`config.mk`:
```
export PLATFORM = asap7
export DESIGN_NAME = bp_resolve
export DESIGN_NICKNAME = d
export VERILOG_FILES = /design/src/rtl/bp_resolve.sv
export SDC_FILE = /design/constraint.sdc
export NUM_CORES = 1
export LEC_CHECK = 0
export ABC_AREA = 1
export BUFFER_PORTS_ARGS = -buffer_cell BUFx2_ASAP7_75t_R
export CORE_MARGIN = 1.5
export CORE_UTILIZATION = 50
export CORNER = TC
export CTS_BUF_LIST = BUFx8_ASAP7_75t_R BUFx16f_ASAP7_75t_R
export DETAILED_ROUTE_END_ITERATION = 7
export GPL_ROUTABILITY_DRIVEN = 1
export GPL_TIMING_DRIVEN = 0
export MAX_ROUTING_LAYER = M5
export PLACE_DENSITY = 0.77
export SLEW_MARGIN = 20
export SYNTH_ARGS = -nofsm -noshare
export SYNTH_HDL_FRONTEND = slang
export SYNTH_SLANG_ARGS = --single-unit
export TNS_END_PERCENT = 5
```
`constraint.sdc`:
```
# times in ps, capacitances in fF
create_clock -name clk_i -period 1850 [get_ports clk_i]
set_input_delay 277.5 -clock clk_i [delete_from_list [all_inputs] [get_ports clk_i]]
set_output_delay 277.5 -clock clk_i [all_outputs]
set_load 10 [all_outputs]
```
`src/rtl/bp_resolve.sv`:
```
// bp_resolve: EX-stage branch resolution unit.
//
// Compares the predicted outcome of the two EX slots with the actual outcome.
// It is the producer side of the branch_predict update interface: it drives
// the registered update record and the table-init pulse.
// On a mispredict it requests an IF redirect and holds that request until IF
// accepts it. It also keeps saturating counters of resolved branches and of
// mispredicts.
//
// Ports
//   clk_i, rst_ni     clock, asynchronous active-low reset
//   bp_flush_req_i    re-initialise the predictor tables (1-cycle pulse)
//   tbl_rst_val_i     target value written into the tables on init
//   ex_valid_i        EX slot valid (slot0 is older)
//   ex_instr0_i/1_i   EX slot instruction + prediction
//   ex_taken_i        actual taken per slot
//   ex_target0_i/1_i  actual taken target per slot
//   redir_ack_i       IF accepted the redirect
//   ex_bp_init_o      table init pulse
//   tbl_rst_val_o     init value, valid with ex_bp_init_o
//   ex_bp_info_o      registered predictor update record
//   redir_valid_o     mispredict redirect request
//   redir_pc_o        correct next PC for the redirect
//   ex_kill_o         per-slot kill of younger work (combinational)
//   cnt_branch_o      resolved branch + jal count (saturating)
//   cnt_mispred_o     mispredict count (saturating)

package bp_resolve_pkg;

  typedef struct packed {
    logic [31:0] pc;
    logic        is_comp;
    logic        is_branch;
    logic        is_jal;
    logic        ptaken;
    logic [31:0] ptarget;
  } ir_reg_t;

  typedef struct packed {
    logic [1:0]  is_branch;
    logic [1:0]  is_jal;
    logic [1:0]  taken;
    logic [31:0] pc0;
    logic [31:0] pc1;
    logic [31:0] target0;
    logic [31:0] target1;
  } ex_bp_info_t;

endpackage

module bp_resolve
  import bp_resolve_pkg::*;
#(
  parameter int unsigned CntW        = 32,
  parameter bit          InitOnReset = 1'b1
) (
  input  logic            clk_i,
  input  logic            rst_ni,
  input  logic            bp_flush_req_i,
  input  logic [31:0]     tbl_rst_val_i,
  input  logic [1:0]      ex_valid_i,
  input  ir_reg_t         ex_instr0_i,
  input  ir_reg_t         ex_instr1_i,
  input  logic [1:0]      ex_taken_i,
  input  logic [31:0]     ex_target0_i,
  input  logic [31:0]     ex_target1_i,
  input  logic            redir_ack_i,
  output logic            ex_bp_init_o,
  output logic [31:0]     tbl_rst_val_o,
  output ex_bp_info_t     ex_bp_info_o,
  output logic            redir_valid_o,
  output logic [31:0]     redir_pc_o,
  output logic [1:0]      ex_kill_o,
  output logic [CntW-1:0] cnt_branch_o,
  output logic [CntW-1:0] cnt_mispred_o
);

  typedef enum logic [1:0] {
    S_INIT  = 2'd0,
    S_RUN   = 2'd1,
    S_REDIR = 2'd2
  } state_e;

  state_e state_q, state_d;

  logic        init_q;
  logic [31:0] tbl_rst_val_q;
  logic [31:0] redir_pc_q;
  ex_bp_info_t info_q;
  logic [CntW-1:0] cnt_branch_q, cnt_mispred_q;

  logic            resolve;
  logic            mis0, mis1, any_mis;
  logic [1:0]      live;
  logic [1:0]      upd_br, upd_jal, upd_any;
  logic [1:0]      br_inc;
  logic [31:0]     npc0, npc1, redir_pc_d;
  logic [CntW:0]   br_sum, mp_sum;
  logic [CntW-1:0] cnt_branch_d, cnt_mispred_d;

  // A jal is checked as a jal even if the decoder also flags it a branch.
  function automatic logic slot_mispred(input ir_reg_t ins, input logic taken,
                                        input logic [31:0] target);
    logic m;
    if (ins.is_jal)
      m = !ins.ptaken || (ins.ptarget != target);
    else if (ins.is_branch)
      m = (taken != ins.ptaken) || (taken && ins.ptaken && (ins.ptarget != target));
    else
      m = ins.ptaken;
    return m;
  endfunction

  function automatic logic [31:0] correct_pc(input ir_reg_t ins, input logic taken,
                                             input logic [31:0] target);
    logic [31:0] p;
    if (taken)
      p = target;
    else
      p = ins.pc + (ins.is_comp ? 32'd2 : 32'd4);
    return p;
  endfunction

  // Resolution, kill and next-state logic. A flush pre-empts everything,
  // including resolution in the same cycle.
  always_comb begin
    state_d    = state_q;
    resolve    = (state_q == S_RUN) && !bp_flush_req_i;

    mis0       = resolve && ex_valid_i[0] && slot_mispred(ex_instr0_i, ex_taken_i[0], ex_target0_i);
    mis1       = resolve && ex_valid_i[1] && !mis0 &&
                 slot_mispred(ex_instr1_i, ex_taken_i[1], ex_target1_i);
    any_mis    = mis0 || mis1;

    ex_kill_o  = mis0 ? 2'b11 : (mis1 ? 2'b10 : 2'b00);

    // Slot1 is dropped only when the older slot0 mispredicted.
    live       = {ex_valid_i[1] && !mis0, ex_valid_i[0]} & {2{resolve}};
    upd_br     = live & {ex_instr1_i.is_branch, ex_instr0_i.is_branch};
    upd_jal    = live & {ex_instr1_i.is_jal, ex_instr0_i.is_jal};
    upd_any    = upd_br | upd_jal;
    br_inc     = {1'b0, upd_any[0]} + {1'b0, upd_any[1]};

    npc0       = correct_pc(ex_instr0_i, ex_taken_i[0], ex_target0_i);
    npc1       = correct_pc(ex_instr1_i, ex_taken_i[1], ex_target1_i);
    redir_pc_d = mis0 ? npc0 : npc1;

    br_sum        = {1'b0, cnt_branch_q} + {{(CntW-1){1'b0}}, br_inc};
    mp_sum        = {1'b0, cnt_mispred_q} + {{CntW{1'b0}}, any_mis};
    cnt_branch_d  = br_sum[CntW] ? {CntW{1'b1}} : br_sum[CntW-1:0];
    cnt_mispred_d = mp_sum[CntW] ? {CntW{1'b1}} : mp_sum[CntW-1:0];

    unique case (state_q)
      S_INIT:  state_d = S_RUN;
      S_RUN:   if (any_mis) state_d = S_REDIR;
      S_REDIR: if (redir_ack_i) state_d = S_RUN;
      default: state_d = S_RUN;
    endcase

    if (bp_flush_req_i) state_d = S_INIT;
  end

  // State, init pulse, redirect PC, update record and counters.
  always_ff @(posedge clk_i or negedge rst_ni) begin
    if (!rst_ni) begin
      if (InitOnReset) state_q <= S_INIT;
      else             state_q <= S_RUN;
      init_q        <= 1'b0;
      tbl_rst_val_q <= '0;
      redir_pc_q    <= '0;
      info_q        <= '0;
      cnt_branch_q  <= '0;
      cnt_mispred_q <= '0;
    end else begin
      state_q <= state_d;

      // A flush arriving while already in S_INIT defers the pulse, so each
      // init sequence produces exactly one pulse.
      init_q <= (state_q == S_INIT) && !bp_flush_req_i;
      if (state_q == S_INIT) tbl_rst_val_q <= tbl_rst_val_i;

      if (any_mis) redir_pc_q <= redir_pc_d;

      if (resolve) begin
        info_q.is_branch <= upd_br;
        info_q.is_jal    <= upd_jal;
        info_q.taken     <= ex_taken_i;
        info_q.pc0       <= ex_instr0_i.pc;
        info_q.pc1       <= ex_instr1_i.pc;
        info_q.target0   <= ex_target0_i;
        info_q.target1   <= ex_target1_i;
        cnt_branch_q     <= cnt_branch_d;
        cnt_mispred_q    <= cnt_mispred_d;
      end else begin
        info_q.is_branch <= 2'b00;
        info_q.is_jal    <= 2'b00;
      end
    end
  end

  assign ex_bp_init_o  = init_q;
  assign tbl_rst_val_o = tbl_rst_val_q;
  assign ex_bp_info_o  = info_q;
  assign redir_valid_o = (state_q == S_REDIR);
  assign redir_pc_o    = redir_pc_q;
  assign cnt_branch_o  = cnt_branch_q;
  assign cnt_mispred_o = cnt_mispred_q;

endmodule
```
Word level (Yosys, flattened, before mapping) --
Cells that the tools add are included.
Cells by class: add/sub/neg operators 5, $mul 0, divide/modulo/power cells 0, $lt $le $gt $ge 0, equal/unequal tests 8, shift-type cells 0, mux-type cells 18, bitwise gates (word level) 4, reductions and logical operators 23
Operators by type and width (count):
- $mux W32 | 5
- $add A32 B3 Y32 | 2
- $ne A32 B32 Y1 | 2
- $add A32 B1 Y33 | 1
- $add A32 B2 Y33 | 1
- $logic_and A1 B1 Y1 | 12
- $mux W2 | 5
- $and A2 B2 Y2 | 3
- $mux W3 | 2
- $ne A3 B3 Y1 const B | 2
- $logic_or A1 B1 Y1 | 5
- $logic_not A1 Y1 | 4
- $mux W1 | 4
- $mux W4 | 1
- $pmux W2 S2 | 1
- $add A1 B1 Y2 | 1
- $eq A2 B1 Y1 const B | 1
- $eq A2 B2 Y1 const B | 1
- $logic_not A2 Y1 | 1
- $ne A1 B1 Y1 | 2
- $or A2 B2 Y2 | 1
- $reduce_and A2 Y1 | 1
Word-level totals: register bits 265, bits in latches 0, memory bits (writable) 0, bits in read-only memories 0, input port bits 240, output and inout bits 266, logic and storage cells 71, memories kept 0

Depth between registers and ports, before layout --
word-level depth 14, depth in mapped cells 24, depth with buffers taken out 22

Worst setup path after synthesis --
Ideal clock, no wire load.
path type input -> register, from input ex_taken_i[0], to register cnt_branch_q[19] (netlist: cnt_branch_o[19]), library setup time 21.9 ps, arrival time 802.8 ps, slack 1025.2 ps, stages 24, path buffers 2, path through BUFx3 -> AOI21x1 -> INVx1 -> AND3x1 -> NAND3x1 -> NOR2x1 -> INVx1 -> OAI21x1 -> BUFx2 -> AND3x1 -> AND2x2 -> NOR2x1 -> FAx1 -> AND3x1 -> NAND2x1 -> NOR2x1 -> AND2x2 -> AND3x2 -> AND2x4 -> AND3x1 -> AND3x1 -> AND2x2 -> NAND2x1 -> NAND2x1
Between the ends: word-level cells in the longest chain between the ends 14, elaborated cells on any way between the ends 16, classes of those cells 2 x add/sub; 1 x eq/ne; 3 x mux; 4 x bitwise; 6 x reduce/logical
RTL lines:
- start: declaration | RTL line 64 | input logic [1:0] ex_taken_i,
- $logic_and A1 B1 Y1 (2 in series) | RTL line 108 | m = (taken != ins.ptaken) || (taken && ins.ptaken && (ins.ptarget != target));
- $logic_or A1 B1 Y1 (*) | RTL line 108
- $mux W1 (*) | RTL line 107 | else if (ins.is_branch)
- $mux W1 (*) | RTL line 105 | if (ins.is_jal)
- $logic_and A1 B1 Y1 (*) | RTL line 130 | mis0 = resolve && ex_valid_i[0] && slot_mispred(ex_instr0_i, ex_taken_i[0], ex_target0_i);
- $logic_not A1 Y1 (*) | RTL line 138 | live = {ex_valid_i[1] && !mis0, ex_valid_i[0]} & {2{resolve}};
- $logic_and A1 B1 Y1 (*) | RTL line 138
- $and A2 B2 Y2 (*) | RTL line 138
- $and A2 B2 Y2 (on tied branches) | RTL line 139, 140
- $or A2 B2 Y2 (*) | RTL line 141 | upd_any = upd_br | upd_jal;
- $add A1 B1 Y2 (*) | RTL line 142 | br_inc = {1'b0, upd_any[0]} + {1'b0, upd_any[1]};
- $add A32 B2 Y33 (*) | RTL line 148 | br_sum = {1'b0, cnt_branch_q} + {{(CntW-1){1'b0}}, br_inc};
- $mux W32 (*) | RTL line 150 | cnt_branch_d = br_sum[CntW] ? {CntW{1'b1}} : br_sum[CntW-1:0];
- end signal: assignment | RTL line 192 | cnt_branch_q <= cnt_branch_d;
- end: declaration | RTL line 90 | logic [CntW-1:0] cnt_branch_q, cnt_mispred_q;
Every way passes the cells marked *; elsewhere a longest branch is shown, timed or not. A chain may end at the register's enable or synchronous reset.

Final worst setup path --
from input bp_flush_req_i, to output ex_kill_o[1]
Between the ends: word-level cells in the longest chain between the ends 9, elaborated cells on any way between the ends 10, classes of those cells 2 x mux; 8 x reduce/logical
RTL lines:
- start: declaration | RTL line 59 | input logic bp_flush_req_i,
- $logic_not A1 Y1 (*) | RTL line 128 | resolve = (state_q == S_RUN) && !bp_flush_req_i;
- $logic_and A1 B1 Y1 (*) | RTL line 128
- $logic_and A1 B1 Y1 (2 in series) | RTL line 130
- $logic_not A1 Y1 | RTL line 131 | mis1 = resolve && ex_valid_i[1] && !mis0 &&
- $logic_and A1 B1 Y1 (2 in series) | RTL line 131
- $mux W2 | RTL line 135 | ex_kill_o = mis0 ? 2'b11 : (mis1 ? 2'b10 : 2'b00);
- $mux W2 (*) | RTL line 135
- end: declaration | RTL line 73 | output logic [1:0] ex_kill_o,
Marked as above.

==> results.toml <==
[routing]
drtIter0Drc = 490
wire_per_inst_microns = 2.789
via_per_inst = 7.449
drc = 0
drt-total-wl_microns = 8060
dr.pass1.iters = 4
ant_nets = 0
routed-wl-m4_microns = 1301
via_count = 21530
drt-m2-wl_microns = 2695
wl_m3_microns = 3590

[hold_path]
min_path_type = "flop to flop"

[yosys]
synthTopCellsByArea = "DFFASRHQNx1 (41%), AO21x1 (9.0%), AND3x1 (7.1%)"
yosysTopAreaCellShare_pct = 40.61
synth_area_per_cell_sq_um = 0.1280
syn_area_sq_um = 247.4
yosys.area.top_type = "DFFASRHQNx1"
yosysSeqAreaShare_pct = 40.61
ys_warn_count = 1
ys_seq_elements = 265
synth_cell_type_count = 41
synth_cells = 1932

[clocking]
cts_setup_buffers = 0
cts_buffers = 16
clk_path_buf_depth = 3
htree_levels = 1
clock_sinks = 265
cts.repair.resized = 0
clk_latency_ps = 86
path_clk_slew_ps = 18
postCtsHoldBufs = 0
root_buffer = "BUFx8"
cts_tree = "done"

[die]
core_area_sq_um = 485.4
ios = 506
dieArea_sq_um = 637.1
fp.dieH_microns = 25.24
die_w_microns = 25.24
initial_core_util_pct = 50.96
placementRows = 81

[placed_design]
io_buffers = 502
gp_congestion = 0.7005
hpwlAfterDp_microns = 6691
placed_area_sq_um = 302.1

[pwr]
p_leak_nw = 223.1
p_switching_mw = 0.4967
fin_total_pwr_mw = 0.9679
peakVddDrop_uv = 1669
p_clk_share_pct = 13.2
power_frac_seq_pct = 28.8
p_int_mw = 0.4710
power_density_nw_per_um2 = 3140
switching_share_pct = 51.31
comb_power_share_pct = 58.1

[sta]
hold_viol = 0
slew-limit-headroom_pct = 48.52
period_share_pct = 49.49
finClkSkew_ps = 7.060
whs_ps = 57.86
maxSlewViolCount = 0
min_period_ps = 915.6
setup_viol = 0
worst_slew_pin_slew_ps = 164.7
fmax_mhz = 1092
tns_ps = 0
rsz0062_at_grt = "false"

[grt]
grt_util_all_layers_pct = 19.08
grt_max_degree = 79
overflow = 0
grt_pass1_vias = 19090
grt_pass1_wl_microns = 11580

[worst_setup_path]
rrSetupSlack_ps = 1163
reg2reg_to = "cnt_branch_o[26]$_DFFE_PN0P_"
cp-endpoint = "ex_kill_o[1]"
critical_path_class = "primary input to primary output"
startpoint = "bp_flush_req_i"
reg2reg_depth = 18
crit_path_end_kind = "primary output"
required_ps = 1573
cp-start-kind = "primary input"
worst_ep_arrival_time_ps = 638
worstPathMaxFanout = 10
r2r-start = "state_q[1]$_DFFE_PN0P_"

[finish]
n_antenna_cell = 0
final_area_sq_um = 308.2
syn_to_final_growth_pct = 24.61
finish.net_count = 2961
fillers = 2580
layout-drive-gt1-share_pct = 31.34
multiInputGateArea_sq_um = 124.1
ff_latch_area_sq_um = 100.5

[run_status]
status = "completed"

[flow_run]
maxCapViolCount = 0
## per-stage QoR
step / cells / utilization (%) / worst slack, ps
after floorplan: 2196 / - / 1025
after global placement: 2860 / 61.85 / 938.9
after detailed placement: 2864 / 62.23 / 936.4
after CTS: 2890 / 63.50 / 940.0
after global routing: 2890 / 63.50 / 922.7
final: 2890 / 63.50 / 934.4
## placed cells by master (no fill, tap or decap), drive strengths merged, types with 19 or more instances in the layout
master     netlist  layout
BUF             80     608
AND4            27      27
TIEHI            1     265
XOR2            56      56
INV            381     385
NOR2           155     155
XNOR2           20      20
AO21           255     255
NAND2           96      96
OAI21           56      56
OA21            37      37
AND3           206     206
OA211           19      19
AOI21           50      50
NAND3           49      49
AND2            87      87
DFFASRHQN      265     265
## layout make-up
cell class	instances	area share [%]
clock buffer	22	1.911
tie	265	3.761
multi-input combinational	1205	40.25
clock inverter	4	0.08515
inverter	381	5.468
tap	162	1.533
buffer	80	1.925
timing repair buffer	506	12.47
sequential	265	32.59
## cell usage after synthesis
library cell,instances
FAx1,1
AND4x1,27
XOR2x2,53
NAND2x1,93
DFFASRHQNx1,265
BUFx2,77
OR3x1,16
OR4x1,2
OR4x2,1
BUFx6f,1
AND2x4,2
AND3x1,200
AO32x1,3
OA21x2,37
OAI22x1,7
AND3x4,4
NAND3x1,49
AND5x1,13
NOR2x2,3
XNOR2x2,20
OA211x2,19
INVx4,2
INVx2,7
NAND2x2,3
AOI211x1,2
AO21x1,255
OAI21x1,56
AND3x2,2
XOR2x1,3
NOR2x1,152
BUFx3,2
TIEHIx1,1
AOI22x1,8
AOI21x1,50
NOR3x1,16
AND2x2,85
INVx1,372
NOR3x2,1
OR2x2,6
AO22x1,3
AO221x1,13
## per-layer routing
layer	global-route usage, %	up-vias	share of wire, %
M1	-	7554	-
M6	-	0	0
M5	4.871	0	5.9
M7	-	-	0
M2	33.80	11510	33
M4	5.587	342	16
M3	27.91	2117	45
## how the worst min path moves through the flow
stage / startpoint / to / slack (ps) / cells past startpoint
after CTS: redir_pc_o[13]$_DFFE_PN0P_ / redir_pc_o[13]$_DFFE_PN0P_ / 58 / 1
after global placement: redir_pc_o[14]$_DFFE_PN0P_ / redir_pc_o[14]$_DFFE_PN0P_ / 58 / 1
after global routing: redir_pc_o[13]$_DFFE_PN0P_ / redir_pc_o[13]$_DFFE_PN0P_ / 59 / 1
after floorplan: redir_pc_o[14]$_DFFE_PN0P_ / redir_pc_o[14]$_DFFE_PN0P_ / 56 / 1
final: redir_pc_o[13]$_DFFE_PN0P_ / redir_pc_o[13]$_DFFE_PN0P_ / 58 / 1
after detailed placement: redir_pc_o[13]$_DFFE_PN0P_ / redir_pc_o[13]$_DFFE_PN0P_ / 58 / 1
## kinds of logic after synthesis
group                    after synthesis  synth area share (%)
AO/OA/AOI/OAI                        453                 18.53
other                                  1               0.01768
XOR/XNOR                              76                 4.945
AND/OR/NAND/NOR                      675                 26.60
adder cells (fa/ha/maj)                1               0.08252
buffers and inverters                461                 9.213
flip-flops                           265                 40.61
## critical path, stage by stage
cell and delay [ps]:
BUFx2 17, INVx2 23, AND3x4 43, INVx4 20, OR3x1 41, INVx1 16
OAI21x1 33, NAND2x1 35, BUFx2 47, BUFx2 30, BUFx2 37
## registers in the layout, indices dropped and copies added (netlist names)
register / flops
cnt_branch_o: 32
cnt_mispred_o: 32
ex_bp_info_o: 134
ex_bp_init_o: 1
redir_pc_o: 32
state_q: 2
tbl_rst_val_o: 32
## power by group through the flow
stage | Clock, mW | Combinational (mW) | Sequential, mW
floorplan | 0 | 0.429 | 0.278
global placement | 0 | 0.556 | 0.282
detailed placement | 0 | 0.560 | 0.282
CTS | 0.127 | 0.562 | 0.279
global route | 0.132 | 0.578 | 0.281
finish | 0.127 | 0.562 | 0.278
(Power assumes the default switching activity.)
